This design was run with modified .lib files in place of the original ASAP7 PDK's. Gate delays, capacitances and power were changed (see the excerpt below), so these are not the results of the original ASAP7. The PDK's .lef, .gds and wire RC files are unchanged.

File: src/rtl/mips_fetch_pkg.sv
// Shared types and constants for the instruction-fetch controller.
// Holds the controller state encoding, default memory geometry and the
// word-aligned fetch legality helper used by the pc generator.
package mips_fetch_pkg;

    typedef enum logic [1:0] {
        LOAD  = 2'd0,
        RUN   = 2'd1,
        FAULT = 2'd2
    } fetch_state_e;

    localparam int unsigned MEM_BYTES_DEF = 100;
    localparam logic [31:0] RESET_PC_DEF  = 32'h0000_0000;
    localparam logic [31:0] PC_STEP       = 32'd4;

    // A fetch address is usable only when it is word aligned and the whole
    // four-byte word lies inside memory. The sum is widened to 33 bits so an
    // address near 2^32 cannot wrap into a small, falsely legal value.
    function automatic logic pc_is_legal(input logic [31:0] pc,
                                         input int unsigned mem_bytes);
        logic [32:0] last_byte;
        last_byte = {1'b0, pc} + 33'd3;
        return (pc[1:0] == 2'b00) && (last_byte < {1'b0, mem_bytes});
    endfunction

endpackage

File: src/rtl/fetch_pc_gen.sv
// Program-counter generator for the fetch controller.
// Owns the pc register, the next-pc selection (redirect over stall over
// sequential step) and the legality flag for the current pc.
module fetch_pc_gen
    import mips_fetch_pkg::*;
#(
    parameter int unsigned MEM_BYTES = MEM_BYTES_DEF,
    parameter logic [31:0] RESET_PC  = RESET_PC_DEF
) (
    input  logic        clk,
    input  logic        rst,
    input  logic        in_load,
    input  logic        in_run,
    input  logic        stall,
    input  logic        redir_valid,
    input  logic [31:0] redir_pc,
    output logic [31:0] pc,
    output logic        pc_legal
);

    logic [31:0] pc_d;
    logic [31:0] pc_q;

    assign pc       = pc_q;
    assign pc_legal = pc_is_legal(pc_q, MEM_BYTES);

    // Next pc: parked at RESET_PC while loading, frozen after a fault. In RUN
    // a redirect always wins, a stall holds, and an illegal pc is left in place
    // so the fault reports the offending address.
    always_comb begin
        pc_d = pc_q;
        if (in_load) begin
            pc_d = RESET_PC;
        end else if (in_run) begin
            if (redir_valid) begin
                pc_d = redir_pc;
            end else if (stall) begin
                pc_d = pc_q;
            end else if (pc_legal) begin
                // Plain 32-bit add: wrapping past 2^32 lands on an illegal pc.
                pc_d = pc_q + PC_STEP;
            end
        end
    end

    // pc register with synchronous active-low reset.
    always_ff @(posedge clk) begin
        if (!rst) begin
            pc_q <= RESET_PC;
        end else begin
            pc_q <= pc_d;
        end
    end

endmodule

File: src/rtl/imem_fetch_ctrl.sv
// Instruction memory loader and fetch controller.
// LOAD: bytes from the loader are written straight through to imem.
// RUN: one big-endian word is fetched per cycle at pc and delivered on
// if_valid/if_pc/if_inst one cycle later. FAULT: terminal until reset.
// Optional feature: define IMEM_FETCH_PERF_EN to build the saturating
// delivered-instruction counter on perf_fetches; otherwise it reads 0.
module imem_fetch_ctrl
    import mips_fetch_pkg::*;
#(
    parameter int unsigned MEM_BYTES = MEM_BYTES_DEF,
    parameter logic [31:0] RESET_PC  = RESET_PC_DEF
) (
    input  logic        clk,
    input  logic        rst,
    input  logic        ld_valid,
    output logic        ld_ready,
    input  logic [31:0] ld_addr,
    input  logic [7:0]  ld_data,
    input  logic        ld_done,
    input  logic        stall,
    input  logic        redir_valid,
    input  logic [31:0] redir_pc,
    output logic [31:0] mem_addr,
    output logic        mem_we,
    output logic [7:0]  mem_wdata,
    input  logic [31:0] mem_rdata,
    output logic        if_valid,
    output logic [31:0] if_pc,
    output logic [31:0] if_inst,
    output logic        fault,
    output logic        ld_err,
    output logic [31:0] perf_fetches
);

    fetch_state_e state_d;
    fetch_state_e state_q;
    logic         if_valid_d;
    logic         if_valid_q;
    logic [31:0]  if_pc_d;
    logic [31:0]  if_pc_q;
    logic [31:0]  if_inst_d;
    logic [31:0]  if_inst_q;
    logic         fault_d;
    logic         fault_q;
    logic         ld_err_d;
    logic         ld_err_q;

    logic         in_load;
    logic         in_run;
    logic         ld_in_range;
    logic [31:0]  pc;
    logic         pc_legal;
    logic         fetch_slot;
    logic         fetch_go;
    logic         fetch_bad;

    assign in_load     = (state_q == LOAD);
    assign in_run      = (state_q == RUN);
    assign ld_in_range = (ld_addr < MEM_BYTES);

    // A fetch opportunity is a RUN cycle with neither redirect nor stall.
    assign fetch_slot = in_run && !redir_valid && !stall;
    assign fetch_go   = fetch_slot && pc_legal;
    assign fetch_bad  = fetch_slot && !pc_legal;

    fetch_pc_gen #(
        .MEM_BYTES (MEM_BYTES),
        .RESET_PC  (RESET_PC)
    ) u_pc_gen (
        .clk         (clk),
        .rst         (rst),
        .in_load     (in_load),
        .in_run      (in_run),
        .stall       (stall),
        .redir_valid (redir_valid),
        .redir_pc    (redir_pc),
        .pc          (pc),
        .pc_legal    (pc_legal)
    );

    // Loader handshake and write-through are combinational so a byte lands in
    // imem in the cycle it is presented; both are masked while rst is low.
    assign ld_ready  = in_load && rst;
    assign mem_we    = in_load && rst && ld_valid && ld_in_range;
    assign mem_addr  = in_load ? ld_addr : pc;
    assign mem_wdata = in_load ? ld_data : 8'h00;

    assign if_valid = if_valid_q;
    assign if_pc    = if_pc_q;
    assign if_inst  = if_inst_q;
    assign fault    = fault_q;
    assign ld_err   = ld_err_q;

    // Next-state and next-output logic for the controller FSM.
    always_comb begin
        state_d    = state_q;
        if_valid_d = if_valid_q;
        if_pc_d    = if_pc_q;
        if_inst_d  = if_inst_q;
        fault_d    = fault_q;
        ld_err_d   = ld_err_q;
        case (state_q)
            LOAD: begin
                if (ld_valid && !ld_in_range) begin
                    ld_err_d = 1'b1;
                end
                if (ld_done) begin
                    state_d = RUN;
                end
            end
            RUN: begin
                if (redir_valid) begin
                    // Redirect leaves a one-slot bubble; target checked later.
                    if_valid_d = 1'b0;
                end else if (fetch_go) begin
                    if_valid_d = 1'b1;
                    if_pc_d    = pc;
                    if_inst_d  = mem_rdata;
                end else if (fetch_bad) begin
                    state_d    = FAULT;
                    fault_d    = 1'b1;
                    if_valid_d = 1'b0;
                end
            end
            FAULT: begin
                if_valid_d = 1'b0;
            end
            default: begin
                state_d = LOAD;
            end
        endcase
    end

    // FSM state and registered outputs, synchronous active-low reset.
    always_ff @(posedge clk) begin
        if (!rst) begin
            state_q    <= LOAD;
            if_valid_q <= 1'b0;
            if_pc_q    <= 32'h0;
            if_inst_q  <= 32'h0;
            fault_q    <= 1'b0;
            ld_err_q   <= 1'b0;
        end else begin
            state_q    <= state_d;
            if_valid_q <= if_valid_d;
            if_pc_q    <= if_pc_d;
            if_inst_q  <= if_inst_d;
            fault_q    <= fault_d;
            ld_err_q   <= ld_err_d;
        end
    end

`ifdef IMEM_FETCH_PERF_EN
    logic [31:0] perf_d;
    logic [31:0] perf_q;

    // Every accepted fetch delivers a new instruction; stalls do not re-count.
    always_comb begin
        perf_d = perf_q;
        if (fetch_go && (perf_q != 32'hFFFF_FFFF)) begin
            perf_d = perf_q + 32'd1;
        end
    end

    // Saturating delivery counter register.
    always_ff @(posedge clk) begin
        if (!rst) begin
            perf_q <= 32'h0;
        end else begin
            perf_q <= perf_d;
        end
    end

    assign perf_fetches = perf_q;
`else
    assign perf_fetches = 32'h0;
`endif

endmodule

File: config.mk
export PLATFORM = asap7
export DESIGN_NAME = imem_fetch_ctrl
export DESIGN_NICKNAME = d
export VERILOG_FILES = /design/src/rtl/mips_fetch_pkg.sv /design/src/rtl/fetch_pc_gen.sv /design/src/rtl/imem_fetch_ctrl.sv
export SDC_FILE = /design/constraint.sdc
export NUM_CORES = 1
export LEC_CHECK = 0
export BUFFER_PORTS_ARGS = -buffer_cell BUFx2_ASAP7_75t_R
export CAP_MARGIN = 20
export CORE_ASPECT_RATIO = 1.2
export CORE_MARGIN = 1
export CORE_UTILIZATION = 27
export CORNER = TC
export DETAILED_ROUTE_END_ITERATION = 10
export PLACE_DENSITY_LB_ADDON = 0.15
export SLEW_MARGIN = 0
export SYNTH_ARGS = -nofsm -noshare
export SYNTH_HDL_FRONTEND = slang
export SYNTH_SLANG_ARGS = --single-unit
export TC_NLDM_LIB_FILES = /design/modified/asap7sc7p5t_AO_RVT_TT_nldm_211120.lib /design/modified/asap7sc7p5t_INVBUF_RVT_TT_nldm_220122.lib /design/modified/asap7sc7p5t_OA_RVT_TT_nldm_211120.lib /design/modified/asap7sc7p5t_SIMPLE_RVT_TT_nldm_211120.lib /design/modified/asap7sc7p5t_SEQ_RVT_TT_nldm_220123.lib
File: constraint.sdc
# times in ps, capacitances in fF
create_clock -name clk -period 885 [get_ports clk]
set_input_delay 265.5 -clock clk [delete_from_list [all_inputs] [get_ports clk]]
set_output_delay 265.5 -clock clk [all_outputs]
set_load 5 [all_outputs]
File: asap7_excerpts/config.mk
# Some lines of asap7/config.mk
# The design's config.mk overrides what is set with ?=.
export DONT_USE_CELLS          = *x1p*_ASAP7* *xp*_ASAP7*
export DONT_USE_CELLS          += SDF* ICG*
export IO_PLACER_H             ?= M4
export IO_PLACER_V             ?= M5
export PLACE_DENSITY ?= 0.60
export MIN_ROUTING_LAYER       ?= M2
export MIN_CLK_ROUTING_LAYER   ?= M4
export MAX_ROUTING_LAYER       ?= M7
File: asap7_excerpts/tech.lef
# Some lines of asap7/lef/asap7_tech_1x_201209.lef
LAYER M2
  TYPE ROUTING ;
  DIRECTION HORIZONTAL ;
  WIDTH 0.018 ;
  PITCH 0.045 0.036 ;
END M2
LAYER M3
  TYPE ROUTING ;
  DIRECTION VERTICAL ;
  PITCH 0.036 ;
  WIDTH 0.018 ;
END M3
LAYER M4
  TYPE ROUTING ;
  DIRECTION HORIZONTAL ;
  PITCH 0.048 ;
  WIDTH 0.024 ;
END M4
LAYER M5
  TYPE ROUTING ;
  DIRECTION VERTICAL ;
  PITCH 0.048 ;
  WIDTH 0.024 ;
END M5
LAYER M6
  TYPE ROUTING ;
  DIRECTION HORIZONTAL ;
  PITCH 0.064 ;
  WIDTH 0.032 ;
END M6
LAYER M7
  TYPE ROUTING ;
  DIRECTION VERTICAL ;
  PITCH 0.064 ;
  WIDTH 0.032 ;
  TYPE ROUTING ;
  DIRECTION VERTICAL ;
END M7
# Some lines of asap7/lef/asap7sc7p5t_28_R_1x_220121a.lef
SITE asap7sc7p5t
  CLASS CORE ;
  SIZE 0.054 BY 0.270 ;
END asap7sc7p5t
File: asap7_excerpts/setRC.tcl
# Some lines of asap7/setRC.tcl
# kohm/um and fF/um, for estimates until the routed wires are extracted.
set_layer_rc -layer M2 -resistance 4.62311E-02 -capacitance 1.84542E-01
set_layer_rc -layer M3 -resistance 3.63251E-02 -capacitance 1.53955E-01
set_layer_rc -layer M4 -resistance 2.03083E-02 -capacitance 1.89434E-01
set_layer_rc -layer M5 -resistance 1.93005E-02 -capacitance 1.71593E-01
set_layer_rc -layer M6 -resistance 1.18619E-02 -capacitance 1.76146E-01
set_layer_rc -layer M7 -resistance 1.25311E-02 -capacitance 1.47030E-01
set_wire_rc -signal -resistance 3.23151E-02 -capacitance 1.73323E-01
set_wire_rc -clock -resistance 5.13971E-02 -capacitance 1.44549E-01
File: asap7_excerpts/modified/cells.lib
/* modified .lib (not the original values) */
/* An excerpt, not the whole library; the values are the modified ones that the flow read. It holds,
   for a selection of cell families, the type with the most instances after synthesis of the first
   run. It also covers part of the worst setup path after synthesis of the first run. Some of that
   path's arcs have their delay table, with only the index points near the path's slews and loads.
   The other tables are samples, cut to their first index points. All files have the units and
   conditions of the first. Other cells, attributes and tables are omitted. */
/* /design/modified/asap7sc7p5t_AO_RVT_TT_nldm_211120.lib (modified) */
library (asap7sc7p5t_AO_RVT_TT_nldm_211120) {
  delay_model : table_lookup;
  capacitive_load_unit (1,ff);
  leakage_power_unit : "1pW";
  time_unit : "1ps";
  voltage_unit : "1V";
  input_threshold_pct_fall : 50;
  input_threshold_pct_rise : 50;
  nom_voltage : 0.7;
  output_threshold_pct_fall : 50;
  output_threshold_pct_rise : 50;
  slew_lower_threshold_pct_fall : 10;
  slew_lower_threshold_pct_rise : 10;
  slew_upper_threshold_pct_fall : 90;
  slew_upper_threshold_pct_rise : 90;
  lu_table_template (delay_template_7x7_x1) {
    variable_1 : input_net_transition;
    variable_2 : total_output_net_capacitance;
  }
  cell (AO21x1_ASAP7_75t_R) {
    area : 0.08748;
    leakage_power () {
      value : 180.786;
    }
    pin (Y) {
      direction : output;
      function : "(A1 * A2) + (B)";
      timing () {
        related_pin : "A1";
        timing_sense : positive_unate;
        timing_type : combinational;
        cell_rise (delay_template_7x7_x1) {
          index_1 ("5, 10, 20");
          index_2 ("0.72, 1.44");
          values ( \
            "18.1748, 21.742", \
            "19.3824, 22.9479", \
            "21.6008, 25.17" \
          );
        }
      }
    }
    pin (A1) {
      direction : input;
      capacitance : 0.483742;
      rise_capacitance : 0.483742;
      fall_capacitance : 0.476307;
    }
    pin (A2) {
      direction : input;
      capacitance : 0.495917;
      rise_capacitance : 0.495917;
      fall_capacitance : 0.495561;
    }
    pin (B) {
      direction : input;
      capacitance : 0.496541;
      rise_capacitance : 0.491124;
      fall_capacitance : 0.496541;
    }
  }
}
/* /design/modified/asap7sc7p5t_INVBUF_RVT_TT_nldm_220122.lib (modified) */
library (asap7sc7p5t_INVBUF_RVT_TT_nldm_211120) {
  lu_table_template (delay_template_7x7_x1) {
    variable_1 : input_net_transition;
    variable_2 : total_output_net_capacitance;
  }
  cell (BUFx2_ASAP7_75t_R) {
    area : 0.0729;
    leakage_power () {
      value : 152.797;
    }
    pin (Y) {
      direction : output;
      function : "A";
      timing () {
        related_pin : "A";
        timing_sense : positive_unate;
        timing_type : combinational;
        cell_rise (delay_template_7x7_x1) {
          index_1 ("5, 10");
          index_2 ("1.44, 2.88");
          values ( \
            "15.768, 18.8551", \
            "17.4231, 20.4454" \
          );
        }
      }
    }
    pin (A) {
      direction : input;
      capacitance : 0.454137;
      rise_capacitance : 0.454137;
      fall_capacitance : 0.454095;
    }
  }
  cell (INVx1_ASAP7_75t_R) {
    area : 0.04374;
    leakage_power () {
      value : 78.273;
    }
    pin (Y) {
      direction : output;
      function : "!A";
      timing () {
        related_pin : "A";
        timing_sense : negative_unate;
        timing_type : combinational;
        cell_rise (delay_template_7x7_x1) {
          index_1 ("20, 40");
          index_2 ("0.72, 1.44");
          values ( \
            "13.2162, 17.4062", \
            "17.8865, 23.5964" \
          );
        }
      }
    }
    pin (A) {
      direction : input;
      capacitance : 0.675722;
      rise_capacitance : 0.675722;
      fall_capacitance : 0.675415;
    }
  }
}
/* /design/modified/asap7sc7p5t_OA_RVT_TT_nldm_211120.lib (modified) */
library (asap7sc7p5t_OA_RVT_TT_nldm_211120) {
  lu_table_template (delay_template_7x7_x1) {
    variable_1 : input_net_transition;
    variable_2 : total_output_net_capacitance;
  }
  power_lut_template (power_template_7x7_x1) {
    variable_1 : input_transition_time;
    variable_2 : total_output_net_capacitance;
  }
  cell (OA211x2_ASAP7_75t_R) {
    area : 0.11664;
    leakage_power () {
      value : 205.98;
    }
    pin (Y) {
      direction : output;
      function : "(A1 * B * C) + (A2 * B * C)";
      timing () {
        related_pin : "A1";
        timing_sense : positive_unate;
        timing_type : combinational;
        cell_rise (delay_template_7x7_x1) {
          index_1 ("5, 10");
          index_2 ("1.44, 2.88, 5.76");
          values ( \
            "27.3517, 31.7045, 38.9721", \
            "28.8166, 33.175, 40.4339" \
          );
        }
      }
      internal_power () {
        related_pin : "C";
        when : "(!A1 * A2 * B)";
        rise_power (power_template_7x7_x1) {
          index_1 ("5, 10");
          index_2 ("1.44, 2.88, 5.76");
          values ( \
            "0.180626, 0.18656, 0.19414", \
            "0.178735, 0.184801, 0.192902" \
          );
        }
      }
    }
    pin (A1) {
      direction : input;
      capacitance : 0.512497;
      rise_capacitance : 0.507279;
      fall_capacitance : 0.512497;
    }
    pin (A2) {
      direction : input;
      capacitance : 0.542753;
      rise_capacitance : 0.542484;
      fall_capacitance : 0.542753;
    }
    pin (B) {
      direction : input;
      capacitance : 0.413503;
      rise_capacitance : 0.413503;
      fall_capacitance : 0.406926;
    }
    pin (C) {
      direction : input;
      capacitance : 0.424677;
      rise_capacitance : 0.424677;
      fall_capacitance : 0.415649;
    }
  }
}
/* /design/modified/asap7sc7p5t_SIMPLE_RVT_TT_nldm_211120.lib (modified) */
library (asap7sc7p5t_SIMPLE_RVT_TT_nldm_211120) {
  lu_table_template (delay_template_7x7_x1) {
    variable_1 : input_net_transition;
    variable_2 : total_output_net_capacitance;
  }
  power_lut_template (power_template_7x7_x1) {
    variable_1 : input_transition_time;
    variable_2 : total_output_net_capacitance;
  }
  cell (AND3x1_ASAP7_75t_R) {
    area : 0.08748;
    leakage_power () {
      value : 186.406;
    }
    pin (Y) {
      direction : output;
      function : "(A * B * C)";
      timing () {
        related_pin : "C";
        timing_sense : positive_unate;
        timing_type : combinational;
        cell_rise (delay_template_7x7_x1) {
          index_1 ("5, 10, 20");
          index_2 ("2.88, 5.76");
          values ( \
            "26.8156, 36.2592", \
            "27.5902, 37.0417", \
            "28.971, 38.4174" \
          );
        }
      }
      internal_power () {
        related_pin : "C";
        rise_power (power_template_7x7_x1) {
          index_1 ("5, 10");
          index_2 ("0.72, 1.44, 2.88");
          values ( \
            "0.0894193, 0.0933199, 0.0975124", \
            "0.0864788, 0.0902007, 0.0944183" \
          );
        }
      }
    }
    pin (A) {
      direction : input;
      capacitance : 0.695911;
      rise_capacitance : 0.69514;
      fall_capacitance : 0.695911;
    }
    pin (B) {
      direction : input;
      capacitance : 0.652558;
      rise_capacitance : 0.652558;
      fall_capacitance : 0.638499;
    }
    pin (C) {
      direction : input;
      capacitance : 0.651702;
      rise_capacitance : 0.651702;
      fall_capacitance : 0.636347;
    }
  }
  cell (NAND2x1_ASAP7_75t_R) {
    area : 0.08748;
    leakage_power () {
      value : 114.957;
    }
    pin (Y) {
      direction : output;
      function : "(!A) + (!B)";
      timing () {
        related_pin : "A";
        timing_sense : negative_unate;
        timing_type : combinational;
        cell_rise (delay_template_7x7_x1) {
          index_1 ("5, 10");
          index_2 ("0.72, 1.44, 2.88");
          values ( \
            "10.7922, 13.875, 19.8877", \
            "12.5762, 15.7602, 21.7528" \
          );
        }
      }
    }
    pin (A) {
      direction : input;
      capacitance : 1.0694;
      rise_capacitance : 1.0694;
      fall_capacitance : 1.03029;
    }
    pin (B) {
      direction : input;
      capacitance : 1.06956;
      rise_capacitance : 1.06795;
      fall_capacitance : 1.06956;
    }
  }
  cell (NOR2x1_ASAP7_75t_R) {
    area : 0.08748;
    leakage_power () {
      value : 77.139;
    }
    pin (Y) {
      direction : output;
      function : "(!A * !B)";
      timing () {
        related_pin : "A";
        timing_sense : negative_unate;
        timing_type : combinational;
        cell_rise (delay_template_7x7_x1) {
          index_1 ("5, 10, 20");
          index_2 ("0.72, 1.44, 2.88");
          values ( \
            "7.69181, 10.017, 14.5977", \
            "8.93795, 11.2815, 15.886", \
            "10.9165, 13.5242, 18.1535" \
          );
        }
      }
    }
    pin (A) {
      direction : input;
      capacitance : 1.06144;
      rise_capacitance : 1.02157;
      fall_capacitance : 1.06144;
    }
    pin (B) {
      direction : input;
      capacitance : 1.07821;
      rise_capacitance : 1.07821;
      fall_capacitance : 1.07559;
    }
  }
  cell (OR4x1_ASAP7_75t_R) {
    area : 0.10206;
    leakage_power () {
      value : 160.777;
    }
    pin (Y) {
      direction : output;
      function : "(A) + (B) + (C) + (D)";
      timing () {
        related_pin : "D";
        timing_sense : positive_unate;
        timing_type : combinational;
        cell_fall (delay_template_7x7_x1) {
          index_1 ("5, 10");
          index_2 ("0.72, 1.44");
          values ( \
            "38.5077, 42.782", \
            "39.5688, 43.8299" \
          );
        }
      }
    }
    pin (A) {
      direction : input;
      capacitance : 0.524634;
      rise_capacitance : 0.524634;
      fall_capacitance : 0.521398;
    }
    pin (B) {
      direction : input;
      capacitance : 0.485632;
      rise_capacitance : 0.476145;
      fall_capacitance : 0.485632;
    }
    pin (C) {
      direction : input;
      capacitance : 0.482044;
      rise_capacitance : 0.472586;
      fall_capacitance : 0.482044;
    }
    pin (D) {
      direction : input;
      capacitance : 0.499164;
      rise_capacitance : 0.488217;
      fall_capacitance : 0.499164;
    }
  }
  cell (OR5x1_ASAP7_75t_R) {
    area : 0.11664;
    pin (Y) {
      direction : output;
      function : "(A) + (B) + (C) + (D) + (E)";
      timing () {
        related_pin : "D";
        timing_sense : positive_unate;
        timing_type : combinational;
        cell_fall (delay_template_7x7_x1) {
          index_1 ("5, 10, 20, 40");
          index_2 ("0.72, 1.44");
          values ( \
            "46.9253, 51.6721", \
            "48.1172, 52.8881", \
            "50.2391, 54.9912", \
            "53.9659, 58.7319" \
          );
        }
      }
      timing () {
        related_pin : "E";
        timing_sense : positive_unate;
        timing_type : combinational;
        cell_fall (delay_template_7x7_x1) {
          index_1 ("10, 20");
          index_2 ("0.72, 1.44, 2.88");
          values ( \
            "48.8566, 53.6036, 61.2537", \
            "50.8355, 55.5879, 63.2318" \
          );
        }
      }
    }
    pin (A) {
      direction : input;
      capacitance : 0.454662;
      rise_capacitance : 0.454662;
      fall_capacitance : 0.453461;
    }
    pin (B) {
      direction : input;
      capacitance : 0.413307;
      rise_capacitance : 0.403177;
      fall_capacitance : 0.413307;
    }
    pin (C) {
      direction : input;
      capacitance : 0.411845;
      rise_capacitance : 0.401425;
      fall_capacitance : 0.411845;
    }
    pin (D) {
      direction : input;
      capacitance : 0.4124;
      rise_capacitance : 0.402196;
      fall_capacitance : 0.4124;
    }
    pin (E) {
      direction : input;
      capacitance : 0.445231;
      rise_capacitance : 0.434288;
      fall_capacitance : 0.445231;
    }
  }
  cell (TIELOx1_ASAP7_75t_R) {
    area : 0.04374;
    leakage_power () {
      value : 2.20193;
    }
    pin (L) {
      direction : output;
      function : "0";
    }
  }
  cell (XNOR2x2_ASAP7_75t_R) {
    area : 0.16038;
    leakage_power () {
      value : 255.46;
    }
    pin (Y) {
      direction : output;
      function : "(A * B) + (!A * !B)";
      timing () {
        related_pin : "A";
        timing_sense : positive_unate;
        timing_type : combinational;
        when : "B";
        cell_rise (delay_template_7x7_x1) {
          index_1 ("5, 10");
          index_2 ("1.44, 2.88");
          values ( \
            "25.0254, 29.2488", \
            "26.3449, 30.5677" \
          );
        }
      }
    }
    pin (A) {
      direction : input;
      capacitance : 0.84621;
      rise_capacitance : 0.842502;
      fall_capacitance : 0.84621;
    }
    pin (B) {
      direction : input;
      capacitance : 0.818103;
      rise_capacitance : 0.818103;
      fall_capacitance : 0.72712;
    }
  }
}
/* /design/modified/asap7sc7p5t_SEQ_RVT_TT_nldm_220123.lib (modified) */
library (asap7sc7p5t_SEQ_RVT_TT_nldm_220123) {
  lu_table_template (delay_template_7x7) {
    variable_1 : input_net_transition;
    variable_2 : total_output_net_capacitance;
  }
  power_lut_template (passive_power_template_7x1) {
    variable_1 : input_transition_time;
  }
  cell (DFFHQNx1_ASAP7_75t_R) {
    area : 0.2916;
    leakage_power () {
      value : 317.037;
    }
    pin (QN) {
      direction : output;
      function : "IQN";
      timing () {
        related_pin : "CLK";
        timing_sense : non_unate;
        timing_type : rising_edge;
        cell_rise (delay_template_7x7) {
          index_1 ("5, 10");
          index_2 ("0.72, 1.44");
          values ( \
            "52.5119, 57.9695", \
            "54.4447, 59.9085" \
          );
        }
      }
    }
    pin (CLK) {
      direction : input;
      capacitance : 0.617157;
      rise_capacitance : 0.616807;
      fall_capacitance : 0.617157;
      internal_power () {
        when : "(!D * !QN)";
        fall_power (passive_power_template_7x1) {
          index_1 ("5, 10, 20");
          values ( \
            "0.659913, 0.655966, 0.649182" \
          );
        }
      }
    }
    pin (D) {
      direction : input;
      capacitance : 0.726469;
      rise_capacitance : 0.726469;
      fall_capacitance : 0.722418;
    }
    ff (IQN,IQNN) {
      clocked_on : "CLK";
      next_state : "!D";
    }
  }
}
The following results are with the modified .lib, not the original.
# Yosys cells after proc, flatten, opt, wreduce, memory -nomap -nowiden
# Cells that the tools add are included.
[word_totals] register_bits=101 latchBits=0 ram_bits=0 romBits=0 elab_cells=61 mem_count=0
[op_classes] n_addsub=2 n_mul=0 n_div=0 order_cmp=2 eq_ne=8 shifts=0 muxes=14 bitwise=4 n_reduce_logical=24
[ops] op="2-to-1 mux 32 bit" count=4
[ops] op="adder 32 x 2 -> 33 bit (second input constant)" count=1
[ops] op="< comparator 33 x 7 -> 1 bit (second input constant)" count=1
[ops] op="adder 32 x 3 -> 32 bit (second input constant)" count=1
[ops] op="< comparator 32 x 7 -> 1 bit (second input constant)" count=1
[ops] op="logical AND 1 bit" count=9
[ops] op="2-to-1 mux 2 bit" count=4
[ops] op="2-to-1 mux 8 bit" count=1
[ops] op="!= test 2 bit (second input constant)" count=3
[ops] op="one-hot mux 2 bit (3 select lines)" count=1
[ops] op="AND reduction 3 bit" count=2
[ops] op="AND reduction 5 bit" count=1
[ops] op="logical NOT 1 bit" count=4
[ops] op="logical NOT 2 bit" count=2
[ops] op="!= test 2 x 1 -> 1 bit (second input constant)" count=2
[ops] op="!= test 4 x 2 -> 1 bit (second input constant)" count=1
[ops] op="NOT 1 bit" count=4
[ops] op="AND reduction 2 bit" count=2
[ops] op="AND reduction 4 bit" count=1
[ops] op="nonzero test 2 bit" count=2
[ops] op="2-to-1 mux 1 bit" count=3
[ops] op="== test 2 x 1 -> 1 bit (second input constant)" count=1
[ops] op="== test 2 bit (second input constant)" count=1
[ops] op="one-hot mux 1 bit (2 select lines)" count=1
[ops] op="OR reduction 2 bit" count=1

# Logic depth before layout (Yosys ltp)
# Gate-level depths: netlist of the first run.
[logic_depth] ltp_word=9 ltp_mapped=12

# By module
# Synthesis of the first run repeated with hierarchy kept, for this count alone.
[hier_totals] hier_cells=783 area_unflattened_um2=89.521
[by_module_without_submodules] mod="imem_fetch_ctrl" n_inst=1 cells_per_inst=441 area_per_inst_um2=50.870 seq_area_each_um2=20.120
[by_module_without_submodules] mod="fetch_pc_gen" n_inst=1 cells_per_inst=342 area_per_inst_um2=38.652 seq_area_each_um2=9.331

# Worst setup path after synthesis of the first run
# OpenSTA, ideal clock, no wires.
[synth_timing] path_type="input-to-output" start="input port ld_addr[18]" end="output port mem_we" t_arrival_ps=497.1 t_required_ps=619.5 slack_ps=122.4 stages=6 path_cell_list="OR4x1 > OR5x1 > OR5x1 > OR5x1 > INVx1 > AND3x1"
[synth_between] elab_chain_len=2
[synth_lines] item="from (decl)" line="imem_fetch_ctrl.sv:17" text="input logic [31:0] ld_addr,"
[synth_lines] item="< comparator 32 x 7 -> 1 bit" line="imem_fetch_ctrl.sv:59" text="assign ld_in_range = (ld_addr < MEM_BYTES);"
[synth_lines] item="logical AND 1 bit" line="imem_fetch_ctrl.sv:84" text="assign mem_we = in_load && rst && ld_valid && ld_in_range;"
[synth_lines] item="to (decl)" line="imem_fetch_ctrl.sv:24" text="output logic mem_we,"
# No other way between the ends.

# Worst setup path in the final report of the first run
# Same ends and word-level chain as after synthesis.

# Cells and area after synthesis of the first run, for the excerpt's cell types
[synth_cells_by_type] lib_cell="INVx1" count=103 area_um2=4.505
[synth_cells_by_type] lib_cell="DFFHQNx1" count=101 area_um2=29.452
[synth_cells_by_type] lib_cell="AND3x1" count=91 area_um2=7.961
[synth_cells_by_type] lib_cell="BUFx2" count=84 area_um2=6.124
[synth_cells_by_type] lib_cell="OA211x2" count=64 area_um2=7.465
[synth_cells_by_type] lib_cell="AO21x1" count=55 area_um2=4.811
[synth_cells_by_type] lib_cell="NAND2x1" count=53 area_um2=4.636
[synth_cells_by_type] lib_cell="OR4x1" count=30 area_um2=3.062
[synth_cells_by_type] lib_cell="NOR2x1" count=24 area_um2=2.100
[synth_cells_by_type] lib_cell="OR5x1" count=10 area_um2=1.166
[synth_cells_by_type] lib_cell="XNOR2x2" count=4 area_um2=0.642
[synth_cells_by_type] lib_cell="TIELOx1" count=1 area_um2=0.044
[synth_cells_by_type] lib_cell="types not in the excerpt (25)" count=124 area_um2=14.944
[synth_cells_by_type] lib_cell="total" count=744 area_um2=86.911

# Slew, load and delay along the worst setup path after synthesis of the first run
# OpenSTA, ideal clock, no wires.
[synth_path_start] path_type="input-to-output" input_arrival_ps=265.5
[synth_arcs] lib_cell="OR4x1" pins="D->Y" edge_in_out="fall->fall" input_transition_ps=0.0 output_load_fF=0.45 arc_delay_ps=35.8
[synth_arcs] lib_cell="OR5x1" pins="E->Y" edge_in_out="fall->fall" input_transition_ps=12.7 output_load_fF=0.41 arc_delay_ps=47.4
[synth_arcs] lib_cell="OR5x1" pins="D->Y" edge_in_out="fall->fall" input_transition_ps=14.6 output_load_fF=0.41 arc_delay_ps=47.1
[synth_arcs] lib_cell="OR5x1" pins="D->Y" edge_in_out="fall->fall" input_transition_ps=14.6 output_load_fF=1.31 arc_delay_ps=53.0
[synth_arcs] lib_cell="INVx1" pins="A->Y" edge_in_out="fall->rise" input_transition_ps=21.8 output_load_fF=0.65 arc_delay_ps=13.2
[synth_arcs] lib_cell="AND3x1" pins="C->Y" edge_in_out="rise->rise" input_transition_ps=14.3 output_load_fF=5.00 arc_delay_ps=35.1
[synth_capture] t_arrival_ps=497.1 t_required_ps=619.5 slack_ps=122.4

The following results are with the modified .lib, not the original.
==> results of run 1 <==
==> sequential cells by signal (all words and copies together), names as in the netlist <==
signal and cells:
if_inst 32, ld_err 1, if_valid 1, if_pc 32, state_q 2, u_pc_gen.pc 32, fault 1
==> critical path, cell delays in order <==
cell and delay [ps]:
BUFx2 15, OR4x1 39, OR5x1 49, OR5x1 52
OR5x1 56, INVx1 14, AND3x1 19, BUFx2 24
==> power breakdown <==
group / internal, mW / total (mW) / leakage, nW / switching [mW]
Combinational: 0.0332 / 0.0882 / 95.0 / 0.0549
Clock: 0.0235 / 0.0902 / 3.12 / 0.0667
Sequential: 0.163 / 0.169 / 30.6 / 0.00535
==> metrics by stage <==
| step | hold slack (ps) | instance area [sq um] | setup WS (ps) |
|---|---|---|---|
| finish | 61.2 | 104 | 83.9 |
| global route | 63.6 | 104 | 81.6 |
| CTS | 61.7 | 104 | 85.9 |
| detailed placement | 63.2 | 102 | 86.4 |
| global placement | 63.3 | 102 | 86.7 |
| floorplan | 69.8 | 88.3 | 122 |
==> cells in the mapped netlist, drive strengths merged, types with 2 or more instances <==
cell type	count	share of area
BUF	95	0.085
AND2	6	0.0060
AOI221	2	0.0047
NOR3	7	0.013
OR2	7	0.0070
AO22	2	0.0030
INV	103	0.052
OR3	21	0.021
OR4	30	0.035
AOI211	8	0.016
OA21	16	0.019
AND3	91	0.092
OA31	2	0.0050
NAND2	54	0.055
AND4	11	0.013
XNOR2	4	0.0074
AOI21	4	0.0054
NOR2	24	0.024
OA211	64	0.086
DFFHQN	101	0.34
AO21	55	0.055
AO221	14	0.023
OR5	10	0.013
OAI21	5	0.0067
==> cell families (layout without fill, tap and decap cells) <==
kind of cell / Yosys count / in the layout / synth area share
AOI/OAI and AO/OA: 176 / 176 / 0.232
xor gates and xnor gates: 5 / 5 / 0.00923
buffers and inverters: 198 / 347 / 0.137
DFF: 101 / 101 / 0.339
other: 1 / 32 / 0.000503
and+or+nand+nor: 263 / 263 / 0.283
==> final cells by class <==
class                           count  area [sq um]  share of cell area
Multi-Input combinational cell    444          45.5               0.436
Timing Repair Buffer              228          16.8               0.161
Clock inverter                      7          1.49              0.0143
Tie cell                           32          1.40              0.0134
Clock buffer                        9         0.919             0.00881
Sequential cell                   101          29.5               0.282
Tap cell                          144          4.20              0.0403
Inverter                          103          4.51              0.0432
==> metal layers <==
layer,share of wire,track usage
M2,0.40,0.179
M3,0.47,0.157
M4,0.085,0.0280
M5,0.046,0.0250
M6,0,0
M7,0,0
==> worst min-delay path by stage <==
stage	start	slack, ps	cells past startpoint	to
2_1_floorplan	if_valid$_SDFFE_PN0P_	70	2	if_valid$_SDFFE_PN0P_
3_3_place_gp	if_pc[9]$_SDFFE_PN0P_	63	2	if_pc[9]$_SDFFE_PN0P_
5_1_grt	if_pc[16]$_SDFFE_PN0P_	64	2	if_pc[16]$_SDFFE_PN0P_
3_5_place_dp	if_pc[23]$_SDFFE_PN0P_	63	2	if_pc[23]$_SDFFE_PN0P_
4_1_cts	if_pc[23]$_SDFFE_PN0P_	62	2	if_pc[23]$_SDFFE_PN0P_
6_report	if_pc[31]$_SDFFE_PN0P_	61	2	if_pc[31]$_SDFFE_PN0P_
==> impl_metrics.csv, run 1 <==
group,metric,value,unit
outcome,status,"complete, no violations",
min_path,hp-class,"flip-flop to flip-flop",
routing,wl_per_cell,2.53,microns
timing,finalHoldViolCount,0,
clock_network,htreeDepth,3,
cells_and_area,drive_gt1_frac,0.377,
power,vdd_drop_max,1230,uV
synth,ys_async_sr_fraction,0,
floorplanning,die_h,21.7,microns
critical_path,reg2reg_depth,8,
synth,syn_area,86.9,sq um
routing,drt_iter0_drc,156,
cells_and_area,antenna_cells,0,
flow_run,cap_violations,0,
global_routing,gr-total-overflow,0,
timing,max_freq,1.25,GHz
cells_and_area,fillers,1649,
global_routing,grt_pass1_vias,6823,
cells_and_area,final-instance-count-excl-fill,1068,
critical_path,critPathArrivalTime,536,ps
synth,ys_ff_latch,101,
timing,max_slew_margin,0.359,
clock_network,cts.clk_slew.worst_paths,39,ps
clock_network,ctsRootBufferMaster,"BUFx4",
timing,layout_min_cycle_time,801,ps
placement,io_buffers,218,
routing,drtAntennaViolNets,0,
timing,setup_viol_count_final,0,
power,p_leak,129,nW
power,p_total,347,uW
cells_and_area,final_cell_mix,"BUFx2, INVx1, DFFHQNx1",
global_routing,grt_pass1_wl,3970,microns
cells_and_area,area.growth.synth_to_final,20.0,%
routing,route.m4.wl,230,microns
clock_network,cts_buffers,9,
routing,wirelength,2700,microns
clock_network,cts_setup_buffers,0,
critical_path,worstPathMaxFanout,2,
timing,finClkSkew,7.13,ps
floorplanning,die-area,398,sq um
cells_and_area,mostFrequentLayoutCell,"BUFx2",
synth,synth_seq_area_share,0.339,
clock_network,cts_resized,0,
timing,rsz0062_at_grt,"false",
placement,dp.cells,1052,
placement,gp_congestion,0.579,
cells_and_area,nNetsFinal,1029,
timing,finalSetupTns,0,ps
floorplanning,start_util,0.274,
routing,drt-m2-wl,1070,microns
critical_path,rrSetupSlack,212,ps
critical_path,cp-endpoint,"mem_we",
routing,drc,0,
global_routing,track_usage,0.0799,
global_routing,grt_max_degree,72,
clock_network,cts_tree,"done",
timing,fin_crit_sh,0.905,
synth,synthCells,744,
routing,wl_m3,1270,microns
clock_network,holdBufCountCts,0,
synth,yosys_most_used_dff,"DFFHQNx1",
floorplanning,core_area,317,sq um
power,powerDensity,3330,nW/um^2
routing,vias_per_cell,6.97,
critical_path,startpoint,"ld_addr[18]",
cells_and_area,post-route-util,0.329,
critical_path,r2r-end,"u_pc_gen.pc[26]$_SDFFE_PP0P_",
synth,syn_avg_cell_area,0.117,sq um
synth,synth_cell_types,37,
synth,yosysWarnings,1,
clock_network,clock_sinks,101,
timing,final_max_slew_viol_count,0,
floorplanning,pin_count,251,
floorplanning,rows,72,
critical_path,crit_required,620,ps
timing,worst_slew_pin_slew,205,ps
floorplanning,die_x,18.4,microns
placement,dpl.hpwl,2020,microns
critical_path,critical_path_class,"input pin to primary output",
critical_path,r2r_start,"u_pc_gen.pc[2]$_SDFFE_PP0P_",
clock_network,clk_latency,67,ps
critical_path,endpoint_kind,"primary output",
routing,firstDrtPassIters,4,
critical_path,crit_path_start_kind,"input pin",
clock_network,clock_path_buffers,2,
routing,dr_total_vias,7449,
Power figures use the tool's default switching activity.
==> inputs of run 2 (changes only) <==
--- a/config.mk
+++ b/config.mk
@@ -12,7 +12,6 @@
 export CORE_UTILIZATION = 27
 export CORNER = TC
 export DETAILED_ROUTE_END_ITERATION = 10
-export PLACE_DENSITY_LB_ADDON = 0.15
 export SLEW_MARGIN = 0
 export SYNTH_ARGS = -nofsm -noshare
 export SYNTH_HDL_FRONTEND = slang
The following results are with the modified .lib, not the original.
==> impl_metrics.csv, run 2 (synthesized netlist as in run 1, its figures left out) <==
group,metric,value,unit
outcome,status,"complete, no violations",
critical_path,cp-endpoint,"mem_we",
cells_and_area,post-route-util,0.326,
floorplanning,core_area,317,sq um
critical_path,r2r-end,"if_inst[5]$_SDFFE_PN0P_",
clock_network,htreeDepth,3,
clock_network,cts.clk_slew.worst_paths,31,ps
critical_path,endpoint_kind,"primary output",
timing,rsz0062_at_grt,"false",
routing,vias_per_cell,6.90,
timing,finClkSkew,7.37,ps
critical_path,crit_path_start_kind,"input pin",
timing,layout_min_cycle_time,805,ps
placement,gp_congestion,0.574,
cells_and_area,area.growth.synth_to_final,18.8,%
min_path,hp-class,"flip-flop to flip-flop",
global_routing,grt_pass1_vias,6772,
timing,finalSetupTns,0,ps
global_routing,track_usage,0.0737,
clock_network,cts_tree,"done",
critical_path,startpoint,"ld_addr[18]",
routing,wl_per_cell,2.35,microns
timing,fin_crit_sh,0.909,
cells_and_area,final_cell_mix,"BUFx2, INVx1, DFFHQNx1",
floorplanning,rows,72,
cells_and_area,final-instance-count-excl-fill,1067,
clock_network,cts_resized,0,
floorplanning,start_util,0.274,
clock_network,cts_setup_buffers,0,
routing,drt_iter0_drc,160,
timing,worst_slew_pin_slew,207,ps
power,vdd_drop_max,1420,uV
routing,wirelength,2510,microns
floorplanning,die_h,21.7,microns
cells_and_area,antenna_cells,0,
clock_network,holdBufCountCts,0,
power,p_total,330,uW
routing,drtAntennaViolNets,0,
timing,final_max_slew_viol_count,0,
cells_and_area,mostFrequentLayoutCell,"BUFx2",
critical_path,reg2reg_depth,9,
cells_and_area,nNetsFinal,1029,
power,powerDensity,3200,nW/um^2
critical_path,crit_required,620,ps
clock_network,cts_buffers,9,
critical_path,rrSetupSlack,210,ps
floorplanning,pin_count,251,
critical_path,critical_path_class,"input pin to primary output",
clock_network,ctsRootBufferMaster,"BUFx4",
floorplanning,die-area,398,sq um
power,p_leak,128,nW
placement,dpl.hpwl,1920,microns
routing,firstDrtPassIters,4,
clock_network,clk_latency,65,ps
flow_run,cap_violations,0,
timing,setup_viol_count_final,0,
timing,max_slew_margin,0.353,
routing,drc,0,
critical_path,worstPathMaxFanout,2,
timing,max_freq,1.24,GHz
clock_network,clock_sinks,101,
clock_network,clock_path_buffers,2,
timing,finalHoldViolCount,0,
placement,io_buffers,218,
global_routing,grt_pass1_wl,3720,microns
global_routing,gr-total-overflow,0,
placement,dp.cells,1052,
floorplanning,die_x,18.4,microns
critical_path,critPathArrivalTime,539,ps
routing,dr_total_vias,7361,
critical_path,r2r_start,"u_pc_gen.pc[2]$_SDFFE_PP0P_",
cells_and_area,drive_gt1_frac,0.375,
global_routing,grt_max_degree,73,
[run 2: changes by cell type in the layout (fill, tap and decap cells not counted), sizes merged]
cell and delta:
INV +2, CKINVDC -3
[run 2: stage by stage]
step	setup WS (ps)	area (sq um)	hold slack (ps)
finish	80.3	103	62.2
global route	77.2	103	64.7
CTS	84.2	103	62.8
detailed placement	84.6	102	63.3
global placement	85.1	102	63.2
floorplan	122	88.3	69.8
[run 2: final cells by class]
type / instances / area (sq um)
clock buffer: 9 / 0.919
clock inverter: 6 / 0.452
fill: 1578 / 214
inverter: 103 / 4.51
multi-input combinational: 444 / 45.5
sequential: 101 / 29.5
tap: 144 / 4.20
tie: 32 / 1.40
timing repair buffer: 228 / 16.8
[run 2: metal layers]
metal,GRT usage,vias up,wire length (microns)
M7,0,-,0
M6,0,0,0
M5,0.0369,0,192
M4,0.0269,164,238
M3,0.142,496,1170
M2,0.156,3824,908
M1,-,2877,-
[run 2: how the worst min path moves through the flow]
stage	from	endpoint	depth (start not counted)
3_3_place_gp	if_pc[15]$_SDFFE_PN0P_	if_pc[15]$_SDFFE_PN0P_	2
4_1_cts	if_pc[26]$_SDFFE_PN0P_	if_pc[26]$_SDFFE_PN0P_	2
2_1_floorplan	if_valid$_SDFFE_PN0P_	if_valid$_SDFFE_PN0P_	2
5_1_grt	if_pc[24]$_SDFFE_PN0P_	if_pc[24]$_SDFFE_PN0P_	2
6_report	if_pc[17]$_SDFFE_PN0P_	if_pc[17]$_SDFFE_PN0P_	2
3_5_place_dp	if_pc[26]$_SDFFE_PN0P_	if_pc[26]$_SDFFE_PN0P_	2
[run 2: power by group]
group	leakage (nW)	switching, mW	internal (mW)
combinational	95.0	0.0542	0.0332
clock	1.95	0.0553	0.0184
sequential	30.6	0.00538	0.164
total	128	0.115	0.215
[run 2: worst max-delay path, stage by stage]
cell	delay [ps]
BUFx2	15
OR4x1	39
OR5x1	52
OR5x1	53
OR5x1	56
INVx1	14
AND3x1	19
BUFx2	24
==> inputs of run 3 (changes only) <==
--- a/config.mk
+++ b/config.mk
@@ -5,6 +5,7 @@
 export SDC_FILE = /design/constraint.sdc
 export NUM_CORES = 1
 export LEC_CHECK = 0
+export ABC_AREA = 1
 export BUFFER_PORTS_ARGS = -buffer_cell BUFx2_ASAP7_75t_R
 export CAP_MARGIN = 20
 export CORE_ASPECT_RATIO = 1.2
@@ -12,6 +13,7 @@
 export CORE_UTILIZATION = 27
 export CORNER = TC
 export DETAILED_ROUTE_END_ITERATION = 10
+export SKIP_CTS_REPAIR_TIMING = 1
 export SLEW_MARGIN = 0
 export SYNTH_ARGS = -nofsm -noshare
 export SYNTH_HDL_FRONTEND = slang
The following results are with the modified .lib, not the original.
==> impl_metrics.csv, run 3 <==
group,metric,value,unit
routing,drc,0,
synth,synthCells,932,
placement,io_buffers,218,
timing,rsz0062_at_grt,"false",
clock_network,cts.clk_slew.worst_paths,21,ps
routing,wirelength,2980,microns
timing,finClkSkew,5.90,ps
cells_and_area,nNetsFinal,1220,
clock_network,clk_latency,56,ps
timing,finalHoldViolCount,0,
floorplanning,pin_count,251,
timing,max_freq,1.40,GHz
power,powerDensity,3370,nW/um^2
timing,setup_viol_count_final,0,
critical_path,rrSetupSlack,364,ps
routing,dr_total_vias,8370,
critical_path,crit_required,620,ps
timing,fin_crit_sh,0.808,
synth,ys_ff_latch,101,
routing,route.m4.wl,318,microns
cells_and_area,mostFrequentLayoutCell,"BUFx2",
critical_path,endpoint_kind,"primary output",
timing,max_slew_margin,0.159,
floorplanning,core_area,392,sq um
synth,synthTopCellsByArea,"DFFHQNx1, NOR2x1, NOR3x1",
routing,drt_iter0_drc,106,
clock_network,htreeDepth,3,
critical_path,crit_path_start_kind,"input pin",
clock_network,ctsRootBufferMaster,"BUFx8",
cells_and_area,drive_gt1_frac,0.288,
routing,wl_per_cell,2.34,microns
placement,gp_congestion,0.559,
synth,ys_top_cells_by_count,"NOR2x1, INVx1, DFFHQNx1, AND3x1, NOR3x1",
routing,wl_m3,1340,microns
critical_path,r2r-end,"u_pc_gen.pc[18]$_SDFFE_PP0P_",
synth,synth.top_cell.area_share,0.275,
cells_and_area,final_cell_mix,"BUFx2, NOR2x1, INVx1",
global_routing,grt_pass1_vias,7771,
synth,synth_seq_area_share,0.275,
cells_and_area,area.growth.synth_to_final,17.0,%
cells_and_area,antenna_cells,0,
synth,yosys_most_used_dff,"DFFHQNx1",
cells_and_area,fin_area,125,sq um
global_routing,grt_pass1_wl,4410,microns
critical_path,reg2reg_depth,13,
min_path,hp-class,"flip-flop to flip-flop",
floorplanning,die-area,481,sq um
floorplanning,rows,80,
flow_run,cap_violations,0,
power,vdd_drop_max,973,uV
timing,finalSetupTns,0,ps
critical_path,r2r_start,"u_pc_gen.pc[2]$_SDFFE_PP0P_",
floorplanning,die_x,20.2,microns
routing,firstDrtPassIters,6,
synth,ys_async_sr_fraction,0,
placement,dpl.hpwl,2360,microns
clock_network,clock_sinks,101,
synth,syn_area,107,sq um
floorplanning,start_util,0.274,
timing,worst_slew_pin_slew,269,ps
global_routing,track_usage,0.0745,
outcome,status,"complete, no violations",
timing,layout_min_cycle_time,715,ps
placement,placed_cell_area,123,sq um
critical_path,worstPathMaxFanout,2,
clock_network,clock_path_buffers,2,
power,p_leak,138,nW
clock_network,cts_tree,"done",
critical_path,critPathArrivalTime,450,ps
synth,yosysWarnings,1,
routing,vias_per_cell,6.56,
synth,syn_avg_cell_area,0.115,sq um
floorplanning,die_h,23.8,microns
routing,drtAntennaViolNets,0,
min_path,hold_path_depth,1,
global_routing,grt_max_degree,46,
cells_and_area,post-route-util,0.320,
routing,drt-m2-wl,1190,microns
synth,post-synth-top-count-cell,"NOR2x1",
critical_path,critical_path_class,"input pin to primary output",
global_routing,gr-total-overflow,0,
min_path,min_to,"ld_err$_SDFFE_PN0P_",
min_path,min_from,"ld_err$_SDFFE_PN0P_",
clock_network,cts_buffers,9,
timing,final_max_slew_viol_count,0,
cells_and_area,fillers,1919,
synth,synth_largest_area_cell,"DFFHQNx1",
synth,synth_cell_types,32,
## run 3: worst max-delay path by stage
stage                      from     end
finish              ld_addr[31]  mem_we
global placement    ld_addr[31]  mem_we
global route        ld_addr[31]  mem_we
floorplan           ld_addr[25]  mem_we
CTS                 ld_addr[31]  mem_we
detailed placement  ld_addr[31]  mem_we
## run 3: report_power, final
part	total, mW	leakage [nW]	internal [mW]	switching [mW]
Clock	0.0968	3.74	0.0341	0.0626
Sequential	0.174	30.8	0.169	0.00526
Combinational	0.151	103	0.0520	0.0993
Total	0.422	138	0.255	0.167
## run 3: area by class of cell
type	instances	area, sq um	share of cell area
clock buffers	9	1.57	0.0125
clock inverters	7	1.09	0.00871
well taps	160	4.67	0.0372
multi-input cells	622	65.4	0.521
repair buffers	227	16.7	0.133
flip-flops and latches	101	29.5	0.235
tie cells	32	1.40	0.0112
inverters	117	5.16	0.0411
## run 3: cells by family (layout without fill, tap and decap cells)
group,count (synthesis),in the layout,synth area share
simple gates,431,431,0.412
buf+inv,208,360,0.116
compound gates,181,181,0.183
flops,101,101,0.275
xor+xnor,10,10,0.0152
other cells,1,32,0.000408
## run 3: metal layers
layer,up-vias,track usage,part of all wire
M7,-,0,0
M6,0,0,0
M5,0,0.0296,0.045
M4,101,0.0316,0.11
M3,498,0.140,0.45
M2,4462,0.165,0.40
M1,3309,-,-
## run 3: per-stage QoR
stage	worst slack, ps	total power, mW	hold slack, ps	instances
final	170	0.422	60.6	1275
after detailed placement	170	0.332	61.6	1259
after global placement	171	0.332	61.1	1259
after global routing	165	0.436	62.7	1275
after floorplan	221	0.306	58.6	963
after CTS	170	0.425	61.7	1275
## run 3: critical path, stage by stage
cell and delay [ps]:
BUFx2 18, OR5x1 49, OR4x1 48, NOR3x1 18, AND3x1 21, BUFx2 25
